--- src/rtl/wta_pipe_tree.sv ---
// Pipelined Wallace-tree adder: NUM_PP unsigned operands reduced by 3:2 CSA layers,
// registered every REG_EVERY layers, then a registered carry-propagate add.
module wta_pipe_tree #(
  parameter int NUM_PP = 10,
  parameter int PP_WIDTH = 32,
  parameter int REG_EVERY = 2,
  localparam int OUT_WIDTH = PP_WIDTH + $clog2(NUM_PP)
) (
  input  logic                       clk,
  input  logic                       rst_n,
  input  logic                       in_valid,
  output logic                       in_ready,
  input  logic [NUM_PP*PP_WIDTH-1:0] pp_in,
  output logic                       out_valid,
  input  logic                       out_ready,
  output logic [OUT_WIDTH-1:0]       out_sum
);

  function automatic int num_layers(input int np);
    int n;
    int l;
    n = np;
    l = 0;
    while (n > 2) begin
      n = n - n / 3;
      l++;
    end
    return l;
  endfunction

  // operand count entering layer k
  function automatic int layer_n(input int k);
    int n;
    n = NUM_PP;
    for (int i = 0; i < k; i++)
      n = n - n / 3;
    return n;
  endfunction

  localparam int L = num_layers(NUM_PP);
  localparam int S = (L + REG_EVERY - 1) / REG_EVERY;
  localparam int LD = (L > 0) ? L : 1;
  localparam int SD = (S > 0) ? S : 1;

  // last CSA layer folded into stage s
  function automatic int stage_last(input int s);
    int e;
    e = (s + 1) * REG_EVERY;
    if (e > L)
      e = L;
    return e - 1;
  endfunction

  typedef logic [OUT_WIDTH-1:0] word_t;

  word_t         ext   [NUM_PP];
  word_t         cur   [LD][NUM_PP];
  word_t         nxt   [LD][NUM_PP];
  word_t         stg_q [SD][NUM_PP];
  logic [SD-1:0] stg_v;
  word_t         cpa_a;
  word_t         cpa_b;
  logic          last_v;
  logic          stall;

  assign stall    = out_valid & ~out_ready;
  assign in_ready = ~stall;

  // zero-extend every operand to the result width
  always_comb begin
    for (int j = 0; j < NUM_PP; j++)
      ext[j] = {{(OUT_WIDTH-PP_WIDTH){1'b0}},
                pp_in[j*PP_WIDTH +: PP_WIDTH]};
  end

  // CSA layers; a stage boundary takes its operands from the stage register
  always_comb begin
    int n;
    int g3;
    int si;
    int di;
    n  = 0;
    g3 = 0;
    si = 0;
    di = 0;
    for (int k = 0; k < LD; k++)
      for (int j = 0; j < NUM_PP; j++) begin
        cur[k][j] = '0;
        nxt[k][j] = '0;
      end
    for (int k = 0; k < L; k++) begin
      n  = layer_n(k);
      g3 = n / 3;
      for (int j = 0; j < NUM_PP; j++) begin
        if (k == 0)
          cur[k][j] = ext[j];
        else if (k % REG_EVERY == 0)
          cur[k][j] = stg_q[k / REG_EVERY - 1][j];
        else
          cur[k][j] = nxt[k - 1][j];
      end
      for (int g = 0; g < NUM_PP / 3; g++) begin
        if (g < g3) begin
          nxt[k][2*g] = cur[k][3*g] ^ cur[k][3*g+1]
                      ^ cur[k][3*g+2];
          nxt[k][2*g+1] = ((cur[k][3*g] & cur[k][3*g+1])
                        | (cur[k][3*g] & cur[k][3*g+2])
                        | (cur[k][3*g+1] & cur[k][3*g+2])) << 1;
        end
      end
      for (int t = 0; t < 2; t++) begin
        si = 3 * g3 + t;
        di = 2 * g3 + t;
        if (si < n)
          nxt[k][di] = cur[k][si];
      end
    end
  end

  if (S > 0) begin : g_stg
    // CSA stage registers with their valid bits; all hold on stall
    always_ff @(posedge clk or negedge rst_n) begin
      if (!rst_n) begin
        stg_v <= '0;
        for (int s = 0; s < SD; s++)
          for (int j = 0; j < NUM_PP; j++)
            stg_q[s][j] <= '0;
      end else if (!stall) begin
        stg_v[0] <= in_valid;
        for (int s = 1; s < S; s++)
          stg_v[s] <= stg_v[s-1];
        for (int s = 0; s < S; s++)
          for (int j = 0; j < NUM_PP; j++)
            stg_q[s][j] <= nxt[stage_last(s)][j];
      end
    end

    assign cpa_a  = stg_q[S-1][0];
    assign cpa_b  = stg_q[S-1][1];
    assign last_v = stg_v[S-1];
  end else begin : g_nostg
    // two operands need no CSA layer: feed the adder directly
    always_comb begin
      stg_v = '0;
      for (int s = 0; s < SD; s++)
        for (int j = 0; j < NUM_PP; j++)
          stg_q[s][j] = '0;
    end

    assign cpa_a  = ext[0];
    assign cpa_b  = ext[1];
    assign last_v = in_valid;
  end

  // registered carry-propagate add; holds result while stalled
  always_ff @(posedge clk or negedge rst_n) begin
    if (!rst_n) begin
      out_valid <= 1'b0;
      out_sum   <= '0;
    end else if (!stall) begin
      out_valid <= last_v;
      out_sum   <= cpa_a + cpa_b;
    end
  end

endmodule

--- config.mk ---
export PLATFORM = ihp-sg13g2
export DESIGN_NAME = wta_pipe_tree
export DESIGN_NICKNAME = d
export VERILOG_FILES = /design/src/rtl/wta_pipe_tree.sv
export SDC_FILE = /design/constraint.sdc
export NUM_CORES = 1
export LEC_CHECK = 0
export BUFFER_PORTS_ARGS = -buffer_cell sg13g2_buf_2
export CORE_MARGIN = 24
export CORE_UTILIZATION = 53
export DETAILED_ROUTE_END_ITERATION = 8
export MAX_ROUTING_LAYER = Metal4
export PLACE_DENSITY_LB_ADDON = 0.08
export SKIP_LAST_GASP = 1
export SLEW_MARGIN = 20
export SYNTH_ARGS = -nofsm -noshare
export SYNTH_HDL_FRONTEND = slang
export SYNTH_SLANG_ARGS = --single-unit
--- constraint.sdc ---
create_clock -name clk -period 1.75 [get_ports clk]
set_input_delay 0.2625 -clock clk [delete_from_list [all_inputs] [get_ports clk]]
set_output_delay 0.2625 -clock clk [all_outputs]
set_load 0.05 [all_outputs]
==> key figures, run 1 <==
STA
  – Final clock period utilization by the worst path: 111.3%
  – Worst clock skew: 0.005500 ns
  – Time the final worst path needs with I/O delays and setup: 1.948 ns
  – Max Transition Viols Final: 0
  – Maximum clock frequency: 513.3 MHz
  – # setup viols final: 20
  – Setup repair after global routing missed its margin: yes
  – Number of max-fanout violations in the final report: 0
  – Worst path setup slack after routing: -0.1982 ns
  – Relative slew margins: 85.02%
  – Number of endpoints with negative hold slack in the final report: 0
  – Slew at the pin with the worst max-slew slack: 0.3756 ns

Floorplanning
  – Floorplan Core Area: 0.07935 mm2
  – Width of the die: 332.1 um
  – DIE AREA: 0.1103 mm2
  – Number of well taps: 0
  – Die H: 332.1 um
  – Count of boundary I/O pins: 362
  – Number of placement rows: 74
  – Starting utilization of the core area: 53.91%

Placed design
  – Placed instance area: 0.04665 mm2
  – Global placement routability congestion: 0.6778
  – IO buf count: 361
  – Worst setup slack before clock tree synthesis: -0.1812 ns
  – Number of cells in the design after placement: 3185
  – Post-detail-place hpwl: 65420 um

Power
  – Highest ir drop seen on vdd: 23300 uV
  – Switch share: 30.57%
  – Portion of total power attributed to combinational logic: 37.1%
  – Internal cell power: 29030 uW
  – Total leakage power: 2.175 uW
  – Clock share of power: 17.4%
  – Sequential cell fraction of total power: 45.5%
  – Pwr dens: 840.0 mW/mm2
  – Sw power: 12780 uW

Yosys
  – Register bit count reported by yosys: 370
  – Syn Area/Cell: 15.48 um2
  – Proportion of synthesized area in mux cells: 3.011%
  – Biggest area contributors in the synthesized netlist: sg13g2_dfrbpq_1 (42%), sg13g2_xnor2_1 (14%), sg13g2_nor2_1 (6.7%)
  – Count leader, synth: sg13g2_xnor2_1
  – Prevailing post-synth register cell: sg13g2_dfrbpq_1
  – Net Count, Synth: 3088
  – Cell accounting for the most synthesized area: sg13g2_dfrbpq_1
  – Register area share after synthesis: 42.37%
  – Synthesis Warnings: 1
  – Most frequent cells after synthesis: sg13g2_xnor2_1 (424), sg13g2_nor2_1 (395), sg13g2_dfrbpq_1 (370), sg13g2_a21oi_1 (294), sg13g2_o21ai_1 (232)
  – Compound-Gate Fraction of Synth Area: 15.70%
  – Number of standard cells after synthesis: 2764
  – Synthesized-area fraction occupied by xor and xnor cells: 19.41%
  – Netlist cell types: 34
  – Cell area after technology mapping: 0.04278 mm2
  – Area fraction in and, or, nand and nor cells after synthesis: 14.80%
  – Proportion of netlist area held by the largest area contributor: 42.37%
  – Main combinational cell family by area after synthesis: XOR/XNOR gates

Global routing
  – Vias in the first global route: 20.40k
  – GRT Util Overall: 12.96%
  – Total overflow reported by the global router: 0
  – Global-route wire length before repair: 128900 um
  – Pin count of the biggest net entering global routing: 9
  – Number of antenna violations at the first check in global routing: 0

Clocking
  – Number of clock sinks: 370
  – Hold Buf Count CTS: 0
  – CTS clk-pin slew, worst paths: 0.03 ns
  – Clock insertion delay at the later pin of the skew report: 0.28 ns
  – CTS tree: built
  – CTS Buffer Depth: 3
  – Clock H-tree levels: 3
  – Clock tree root buffer cell: sg13g2_buf_16
  – Number of buffers added by the clock tree synthesis step: 56

Cells and area
  – Area growth from synthesis to layout: 16.37%
  – Final antenna diode count: 0
  – Count of nets after finishing: 3616
  – Share of post-route cells with drive strength above 1: 15.28%
  – Final std cells w/o fill: 3292
  – Final Instance Area: 0.04979 mm2

Route
  – Average detailed-routed wire length per instance: 24.36 um
  – Vias per std cell: 5.832
  – Drc violations: 0
  – Wire length on Metal3: 35050 um
  – Via count: 19.20k
  – Total wirelength of the detailed-routed design: 80200 um
  – Detailed Route Iter0 Violations: 732
  – Sum of routed wire segments on Metal2: 43890 um
  – Metal4 wire length: 1261 um
  – Detailed Routing Iterations Pass 1: 5
  – DRT antenna net count: 0

Setup path
  – Worst setup path class: register to register
  – Worst path required time: 1.90 ns
  – Arrival time at the worst endpoint: 2.10 ns
  – Critical path endpoint category: register
  – Sort of element at the start of the critical path: register
  – Max Fanout on Critical Path: 3

Status
  – Failing checks: negative setup slack
  – Result of the run: complete, but fails checks

Job
  – Total of max-cap violations: 0

Min path
  – Class of the most critical hold timing path: input pin to register
[layout make-up]
class / count / area (um2)
clock buffer: 58 / 2631
sequential: 370 / 18130
inverter: 32 / 174.2
fill: 4076 / 29570
timing repair buffer: 710 / 6116
multi-input combinational: 2122 / 22730
[registers in the layout, summed over array words and instances, names as in the netlist]
| register | count |
|---|---|
| cpa_a | 35 |
| out_sum | 36 |
| cur | 261 |
| stg_v | 3 |
| cpa_b | 34 |
| out_valid | 1 |
[worst max-delay path: stages (launching register included)]
cell and delay, ns:
sg13g2_dfrbpq_2 0.18, sg13g2_a22oi_1 0.10, sg13g2_o21ai_1 0.12, sg13g2_buf_1 0.09, sg13g2_a221oi_1 0.14, sg13g2_buf_2 0.13
sg13g2_buf_8 0.07, sg13g2_nand3_1 0.06, sg13g2_a21o_1 0.14, sg13g2_buf_1 0.07, sg13g2_nand2_1 0.09, sg13g2_nand3_1 0.14
sg13g2_a21o_1 0.17, sg13g2_buf_2 0.10, sg13g2_xor2_1 0.10, sg13g2_o21ai_1 0.09
[worst paths after layout]
path	from	end	slack, ns	cells after the start
min in group asynchronous	rst_n	cpa_b[22]$_DFFE_PN0N_	0.47	3
setup reg to reg	cpa_a[2]$_DFFE_PN0N_	out_sum[10]$_DFFE_PN0N_	-0.20	15
hold / removal	in_valid	stg_v[0]$_DFFE_PN0N_	0.18	2
setup / recovery	cpa_a[2]$_DFFE_PN0N_	out_sum[10]$_DFFE_PN0N_	-0.20	15
max in group asynchronous	rst_n	stg_v[0]$_DFFE_PN0N_	0.82	4
hold reg to reg	out_sum[23]$_DFFE_PN0N_	out_sum[23]$_DFFE_PN0N_	0.28	2
[cell families (layout without fill, tap and decap cells)]
| logic type | count (synthesis) | after routing |
|---|---|---|
| xor+xnor | 572 | 572 |
| compound gates | 678 | 678 |
| simple gates | 801 | 801 |
| buf+inv | 272 | 800 |
| mux | 71 | 71 |
| flops | 370 | 370 |
[cells in the final DEF (no fill, tap or decap), types with 13 or more instances in the layout]
cell | synthesis | layout
sg13g2_nor3_1 | 100 | 98
sg13g2_mux2_1 | 71 | 71
sg13g2_a21oi_1 | 294 | 283
sg13g2_xor2_1 | 148 | 148
sg13g2_a221oi_1 | 14 | 14
sg13g2_o21ai_1 | 232 | 232
sg13g2_or3_1 | 13 | 13
sg13g2_inv_1 | 32 | 32
sg13g2_a21oi_2 | 3 | 14
sg13g2_nand2_1 | 208 | 206
sg13g2_xnor2_1 | 424 | 424
sg13g2_nor2_1 | 395 | 394
sg13g2_nand3_1 | 24 | 24
sg13g2_buf_1 | 219 | 296
sg13g2_buf_2 | 13 | 395
sg13g2_buf_16 | 0 | 58
sg13g2_a21o_1 | 127 | 127
sg13g2_dfrbpq_1 | 370 | 367
[metrics by stage]
stage	setup TNS [ns]	util (%)	power (uW)	hold slack, ns
3_5_place_dp	-1.840	58.79	34040	0.2815
3_3_place_gp	-0.7752	58.79	33570	0.2715
6_report	-2.235	62.74	41820	0.1753
5_1_grt	-5.924	62.74	44390	0.1281
4_1_cts	-1.940	62.69	41830	0.1233
2_1_floorplan	-0.0007915	-	30300	0.2625
[power by group through the flow]
stage          clock network, uW  registers (uW)  logic, uW
6_report                    7260           19000      15500
5_1_grt                     7630           19400      17300
4_1_cts                     7350           19100      15400
3_5_place_dp                   0           19100      14900
3_3_place_gp                   0           19000      14600
2_1_floorplan                  0           18500      11800
[timing repair]
action	in CTS	in global routing
pin swaps	37	43
cloned	0	0
setup buffers	58	15
endpoints found under the hold margin	0	0
setup endpoints to repair	19	26
resized for setup	12	17
[routing by layer]
| metal | global-route usage, % | vias up | share of wire (%) |
|---|---|---|---|
| Metal4 | 0.1031 | 0 | 1.6 |
| Metal2 | 23.29 | 8496 | 55 |
| Metal1 | - | 10490 | - |
| Metal3 | 14.96 | 213 | 44 |
| Metal5 | - | - | 0 |
Power figures use the tool's default switching activity.
==> run 2, diff against run 1 <==
Settings changed: CORE_UTILIZATION 53 to 63, RECOVER_POWER set to 25.
Clock period 1.75 ns to 2.25 ns, I/O delays scaled along.
==> run 2 against run 1 <==
  * The flow now finishes without violations
  * Setup slack better by 0.39 ns
  * Clock-buffer cell count unchanged
  * Global-route usage up 2.0 points
  * Routed wire length up 0.53%
  * Sequential share of layout area up 1.2 points
  * Critical endpoint is now out_sum[19]$_DFFE_PN0N_
  * Largest cell class unchanged
  * Highest routed layer unchanged
==> key figures, run 2 (synthesis gave the netlist of run 1 again) <==
Cells and area
  – Share of post-route cells with drive strength above 1: 13.97% (-1.3 points)
  – Area growth from synthesis to layout: 12.49%
  – Final antenna diode count: 0 (unchanged)
  – Most frequent cells in the layout: sg13g2_xnor2_1 (424), sg13g2_nor2_1 (395), sg13g2_dfrbpq_1 (370), sg13g2_buf_2 (370), sg13g2_a21oi_1 (294)
  – Max reg flops: 261 (unchanged)
  – Most common library cell in the layout ignoring fill and taps: sg13g2_xnor2_1
  – Count of nets after finishing: 3466 (-4.1%)

Power
  – Highest ir drop seen on vdd: 8269 uV (-65%)
  – Total leakage power: 1.501 uW (-31%)
  – Pwr dens: 650.0 mW/mm2 (-23%)
  – Overall power after layout: 31280 uW (-25%)

Route
  – Vias per std cell: 6.088 (+4.4%)
  – Detailed Route Iter0 Violations: 905 (+24%)
  – Metal4 wire length: 1631 um (+29%)
  – Detailed Routing Iterations Pass 1: 4 (-1)
  – Average detailed-routed wire length per instance: 25.66 um (+5.3%)
  – Sum of routed wire segments on Metal2: 40640 um (-7.4%)
  – Wire length on Metal3: 38350 um (+9.4%)
  – Total wirelength of the detailed-routed design: 80620 um (+0.53%)
  – Drc violations: 0 (unchanged)
  – Via count: 19.13k (-0.36%)
  – DRT antenna net count: 0 (unchanged)

Clocking
  – Number of buffers added by the clock tree synthesis step: 56 (unchanged)
  – CTS clk-pin slew, worst paths: 0.03 ns (about the same)
  – Clock tree root buffer cell: sg13g2_buf_8
  – CTS Buffer Depth: 3 (unchanged)
  – Clock H-tree levels: 3 (unchanged)
  – Clock insertion delay at the later pin of the skew report: 0.33 ns (+0.05 ns)
  – CTS tree: built
  – Number of clock sinks: 370 (unchanged)

Setup path
  – Reg-to-reg critical path startpoint: cpa_a[1]$_DFFE_PN0N_
  – Endpoint of the worst setup timing path: out_sum[19]$_DFFE_PN0N_
  – Crit. Startpoint: cpa_a[1]$_DFFE_PN0N_
  – Cells along the critical path: a22oi_1 > o21ai_1 > a221oi_1 > o21ai_1 > a21oi_1 > nor4_2 > o21ai_1 > nand4_1 > nand3_1 > xor2_1 > a21oi_2
  – Worst reg-to-reg path cell count: 11 (-4)
  – Slowest cell delay on critical path: 0.22 ns (+0.04 ns)
  – Worst setup path class: register to register
  – Reg-to-Reg End: out_sum[19]$_DFFE_PN0N_
  – Critical path endpoint category: register
  – Sort of element at the start of the critical path: register
  – Cell with the biggest individual delay on the critical path: sg13g2_o21ai_1
  – Worst path required time: 2.46 ns (+0.56 ns)
  – R2r setup slk: 0.19 ns (+0.39 ns)
  – Max Fanout on Critical Path: 6 (+3)
  – Arrival time at the worst endpoint: 2.26 ns (+0.16 ns)
  – Cell repeated most along the worst path: sg13g2_o21ai_1

Global routing
  – GRT Util Overall: 14.98% (+2.0 points)
  – Global-route wire length before repair: 125700 um (-2.5%)
  – Vias in the first global route: 19.86k (-2.7%)
  – Total overflow reported by the global router: 0 (unchanged)
  – Pin count of the biggest net entering global routing: 9 (unchanged)
  – Number of antenna violations at the first check in global routing: 0 (unchanged)

Floorplanning
  – DIE AREA: 0.09523 mm2 (-14%)
  – Count of boundary I/O pins: 362 (unchanged)
  – Width of the die: 308.6 um (-7.1%)
  – Starting utilization of the core area: 63.98% (+10 points)
  – Number of placement rows: 68 (-8.1%)
  – Number of well taps: 0 (unchanged)
  – Die H: 308.6 um (-7.1%)
  – Floorplan Core Area: 0.06687 mm2 (-16%)

STA
  – Worst clock skew: 0.01145 ns (+0.005947 ns)
  – Relative slew margins: 85.43% (+0.41 points)
  – # setup viols final: 0 (-100%)
  – Time the final worst path needs with I/O delays and setup: 2.055 ns (+0.1069 ns)
  – Maximum clock frequency: 486.6 MHz (-5.2%)
  – Max Transition Viols Final: 0 (unchanged)
  – Setup repair after global routing missed its margin: no
  – Number of max-fanout violations in the final report: 0 (unchanged)
  – Accumulated negative setup slack: 0 ns (+2.235 ns)
  – Slew at the pin with the worst max-slew slack: 0.3652 ns (-0.01036 ns)
  – Final clock period utilization by the worst path: 91.34% (-20 points)
  – Number of endpoints with negative hold slack in the final report: 0 (unchanged)

Placed design
  – Global placement routability congestion: 0.7228 (+6.6%)
  – IO buf count: 361 (unchanged)
  – Post-detail-place hpwl: 66680 um (+1.9%)

Status
  – Result of the run: finished, final reports clean

Job
  – Total of max-cap violations: 0 (unchanged)

Min path
  – Class of the most critical hold timing path: input pin to register
  – WHS Path Cells: 2 (unchanged)
==> run 2: critical path: cells and delay by family, from the launching register on <==
kind | cells | cell delay [ns]
flops | 1 | 0.21
xor+xnor | 1 | 0.15
simple gates | 3 | 0.47
compound gates | 7 | 1.12
==> run 2: area by class of cell <==
class / count / area [um2]
repair buffers: 560 / 4752
multi-input cells: 2122 / 22640
inverters: 32 / 174.2
fillers: 3012 / 18740
clock buffers: 58 / 2435
flip-flops and latches: 370 / 18130
==> run 2: stage by stage <==
| stage | utilization [%] | setup WS (ns) | cells | instance area [um2] | hold WS [ns] |
|---|---|---|---|---|---|
| 3_3_place_gp | 68.39 | 0.2225 | 3082 | 45730 | 0.2710 |
| 2_1_floorplan | - | 0.4406 | 2764 | 42780 | 0.2625 |
| 4_1_cts | 72.03 | 0.05072 | 3140 | 48170 | 0.1429 |
| 5_1_grt | 71.97 | 0.009588 | 3142 | 48130 | 0.1499 |
| 6_report | 71.97 | 0.1950 | 3142 | 48130 | 0.1974 |
| 3_5_place_dp | 68.39 | 0.08232 | 3082 | 45730 | 0.2766 |
==> run 2: power breakdown <==
| group | internal, uW | switching (uW) |
|---|---|---|
| logic | 5080 | 5940 |
| clock network | 3440 | 1840 |
| registers | 13100 | 1880 |
==> run 2: worst min-delay path by stage <==
stage	slack (ns)	start	end
4_1_cts	0.14	pp_in[293]	cur[581]$_DFFE_PN0N_
3_5_place_dp	0.28	out_sum[7]$_DFFE_PN0N_	out_sum[7]$_DFFE_PN0N_
6_report	0.20	pp_in[293]	cur[581]$_DFFE_PN0N_
5_1_grt	0.15	pp_in[295]	cur[583]$_DFFE_PN0N_
2_1_floorplan	0.26	cpa_a[0]$_DFFE_PN0N_	cpa_a[0]$_DFFE_PN0N_
3_3_place_gp	0.27	out_sum[13]$_DFFE_PN0N_	out_sum[13]$_DFFE_PN0N_
==> run 2: layer usage <==
layer	track usage [%]	share of wire, %	up-vias
Metal1	-	-	10210
Metal2	25.06	50	8653
Metal3	18.88	48	271
Metal4	0	2.0	0
Metal5	-	0	-
==> run 2: what timing repair did <==
action / CTS / global route
hold buffers: 0 / 0
setup buffers: 0 / 2
endpoints found under the setup margin: 0 / 5
gates resized for setup: 0 / 1
hold endpoints to repair: 0 / 0
==> run 3, diff against run 2 <==
Settings changed: SETUP_SLACK_MARGIN set to 0.5.
==> run 3 against run 2 <==
  * Combinational power increased by 7%
  * Largest cell class unchanged
  * Flip-flop and latch count unchanged
  * Worst hold slack improved by 0.0083 ns
  * Via count increased by 2.0%
==> key figures, run 3 (synthesis gave the netlist of run 1 again) <==
Route
  – Wire length on Metal3: 35270 um (-8.0%)
  – Detailed Route Iter0 Violations: 952 (+5.2%)
  – Via count: 19.51k (+2.0%)
  – Total wirelength of the detailed-routed design: 81330 um (+0.87%)
  – Detailed Routing Iterations Pass 1: 5 (+1)
  – Vias per std cell: 6.063 (-0.42%)
  – Sum of routed wire segments on Metal2: 43580 um (+7.2%)
  – Average detailed-routed wire length per instance: 25.27 um (-1.5%)
  – Drc violations: 0 (unchanged)
  – Metal4 wire length: 2473 um (+52%)
  – DRT antenna net count: 0 (unchanged)

Cells and area
  – Max reg flops: 261 (unchanged)
  – Count of nets after finishing: 3542 (+2.2%)
  – Most frequent cells in the layout: sg13g2_xnor2_1 (424), sg13g2_nor2_1 (391), sg13g2_buf_2 (375)
  – Sequential cell area in the final layout: 0.01815 mm2 (+0.14%)
  – Final antenna diode count: 0 (unchanged)
  – Fillcell total: 2979 (-1.1%)
  – Area used by multi-input combinational logic: 0.02273 mm2 (+0.40%)
  – Final std cells w/o fill: 3218 (+2.4%)
  – Area growth from synthesis to layout: 14.42%
  – Share of post-route cells with drive strength above 1: 15.13% (+1.2 points)
  – Most common library cell in the layout ignoring fill and taps: sg13g2_xnor2_1
  – Final Instance Area: 0.04895 mm2 (+1.7%)

Setup path
  – Arrival time at the worst endpoint: 2.28 ns (+0.02 ns)
  – Worst path required time: 2.45 ns (about the same)
  – Worst reg-to-reg path cell count: 23 (+12)
  – Max Fanout on Critical Path: 4 (-2)
  – Critical path endpoint category: register
  – Sort of element at the start of the critical path: register
  – Worst setup path class: register to register

Power
  – Clock share of power: 16.5% (-0.4 points)
  – Pwr dens: 656.3 mW/mm2 (+0.96%)
  – Portion of total power attributed to combinational logic: 36.7% (+1.5 points)
  – Switch share: 31.16% (+0.29 points)
  – Total leakage power: 1.464 uW (-2.5%)
  – Highest ir drop seen on vdd: 11590 uV (+40%)
  – Sequential cell fraction of total power: 46.8% (-1.1 points)
  – Sw power: 10010 uW (+3.7%)
  – Internal cell power: 22110 uW (+2.3%)
  – Overall power after layout: 32120 uW (+2.7%)

Global routing
  – Vias in the first global route: 20.12k (+1.3%)
  – Global-route wire length before repair: 126500 um (+0.63%)
  – GRT Util Overall: 14.90% (-0.083 points)
  – Pin count of the biggest net entering global routing: 9 (unchanged)
  – Number of antenna violations at the first check in global routing: 0 (unchanged)
  – Total overflow reported by the global router: 0 (unchanged)

Floorplanning
  – Count of boundary I/O pins: 362 (unchanged)
  – DIE AREA: 0.09523 mm2 (unchanged)
  – Floorplan Core Area: 0.06687 mm2 (unchanged)
  – Width of the die: 308.6 um (unchanged)
  – Starting utilization of the core area: 63.98% (unchanged)
  – Number of placement rows: 68 (unchanged)
  – Die H: 308.6 um (unchanged)
  – Number of well taps: 0 (unchanged)

STA
  – Maximum clock frequency: 481.1 MHz (-1.1%)
  – Relative slew margins: 85.86% (+0.42 points)
  – Worst path setup slack after routing: 0.1715 ns (-0.02340 ns)
  – Time the final worst path needs with I/O delays and setup: 2.078 ns (+0.02340 ns)
  – Number of endpoints with negative hold slack in the final report: 0 (unchanged)
  – Worst clock skew: 0.008447 ns (-0.003000 ns)
  – Number of max-fanout violations in the final report: 0 (unchanged)
  – Final clock period utilization by the worst path: 92.38% (+1.0 points)
  – Setup repair after global routing missed its margin: yes
  – Slew at the pin with the worst max-slew slack: 0.3547 ns (-0.01057 ns)
  – Max Transition Viols Final: 0 (unchanged)
  – Accumulated negative setup slack: 0 ns (unchanged)
  – # setup viols final: 0 (unchanged)

Placed design
  – Global placement routability congestion: 0.6973 (-3.5%)
  – Number of cells in the design after placement: 3089 (+0.23%)
  – IO buf count: 361 (unchanged)
  – Post-detail-place hpwl: 64460 um (-3.3%)
  – Worst setup slack before clock tree synthesis: 0.05639 ns (-0.02593 ns)
  – Placed instance area: 0.04578 mm2 (about the same)

Min path
  – WHS Path Cells: 2 (unchanged)
  – Class of the most critical hold timing path: input pin to register

Clocking
  – Clock H-tree levels: 3 (unchanged)
  – Number of buffers added by the clock tree synthesis step: 56 (unchanged)
  – CTS Buffer Depth: 3 (unchanged)
  – CTS clk-pin slew, worst paths: 0.03 ns (about the same)
  – Number of clock sinks: 370 (unchanged)
  – CTS tree: built
  – Clock tree root buffer cell: sg13g2_buf_8
  – Hold Buf Count CTS: 0 (unchanged)
  – Clock insertion delay at the later pin of the skew report: 0.33 ns (about the same)

Status
  – Result of the run: finished, final reports clean

Job
  – Total of max-cap violations: 0 (unchanged)
run 3: cell types whose count changed in the layout (fill, tap and decap cells not counted), sizes merged:
| cell | change |
|---|---|
| buf | +76 |
run 3: power by group through the flow:
stage / clock network (uW) / logic [uW] / registers (uW)
final: 5310 / 11800 / 15000
after global routing: 5570 / 13000 / 15300
after CTS: 5340 / 11300 / 15000
after detailed placement: 0 / 10900 / 15000
after global placement: 0 / 10600 / 14900
after floorplan: 0 / 9160 / 14400
run 3: final timing paths:
path / startpoint / endpoint / slack (ns)
setup reg to reg: cpa_a[19]$_DFFE_PN0N_ / out_sum[19]$_DFFE_PN0N_ / 0.17
max in group asynchronous: rst_n / cur[345]$_DFFE_PN0N_ / 1.11
min in group asynchronous: rst_n / cur[1045]$_DFFE_PN0N_ / 0.37
hold reg to reg: out_sum[1]$_DFFE_PN0N_ / out_sum[1]$_DFFE_PN0N_ / 0.28
hold / removal: pp_in[318] / cur[606]$_DFFE_PN0N_ / 0.21
setup / recovery: cpa_a[19]$_DFFE_PN0N_ / out_sum[19]$_DFFE_PN0N_ / 0.17
run 3: metrics by stage:
| stage | utilization, % | hold WS, ns |
|---|---|---|
| floorplan | - | 0.2625 |
| finish | 73.20 | 0.2057 |
| detailed placement | 68.46 | 0.2759 |
| global placement | 68.46 | 0.2718 |
| global route | 73.20 | 0.1680 |
| CTS | 72.79 | 0.1720 |
run 3: critical path: stages (launching register included):
cell	delay [ns]
sg13g2_dfrbpq_2	0.20
sg13g2_xor2_1	0.13
sg13g2_buf_2	0.12
sg13g2_buf_8	0.08
sg13g2_buf_8	0.06
sg13g2_buf_1	0.07
sg13g2_buf_1	0.07
sg13g2_buf_1	0.07
sg13g2_buf_1	0.06
sg13g2_buf_2	0.07
sg13g2_buf_2	0.07
sg13g2_buf_1	0.06
sg13g2_buf_1	0.07
sg13g2_buf_1	0.07
sg13g2_buf_1	0.07
sg13g2_buf_1	0.07
sg13g2_buf_1	0.08
sg13g2_buf_1	0.07
sg13g2_buf_2	0.07
sg13g2_buf_2	0.07
sg13g2_buf_1	0.06
sg13g2_buf_1	0.07
sg13g2_xor2_1	0.12
sg13g2_a21oi_2	0.07
run 3: layout make-up:
class                      count  area share [%]
sequential                   370           37.08
clock buffer                  58           4.974
timing repair buffer         636           11.15
multi-input combinational   2122           46.44
inverter                      32          0.3595
run 3: per-layer routing:
metal   vias up  share of wire, %  track usage, %
Metal5        -                 0               -
Metal4        0               3.0          0.4052
Metal3      420                43           17.09
Metal2     8735                54           26.64
Metal1    10360                 -               -
run 3: repair_timing:
action                     in CTS  in global routing
setup endpoints to repair      22                 25
resized for setup              23                 28
pin swaps                      30                 42
setup buffers                  51                 20
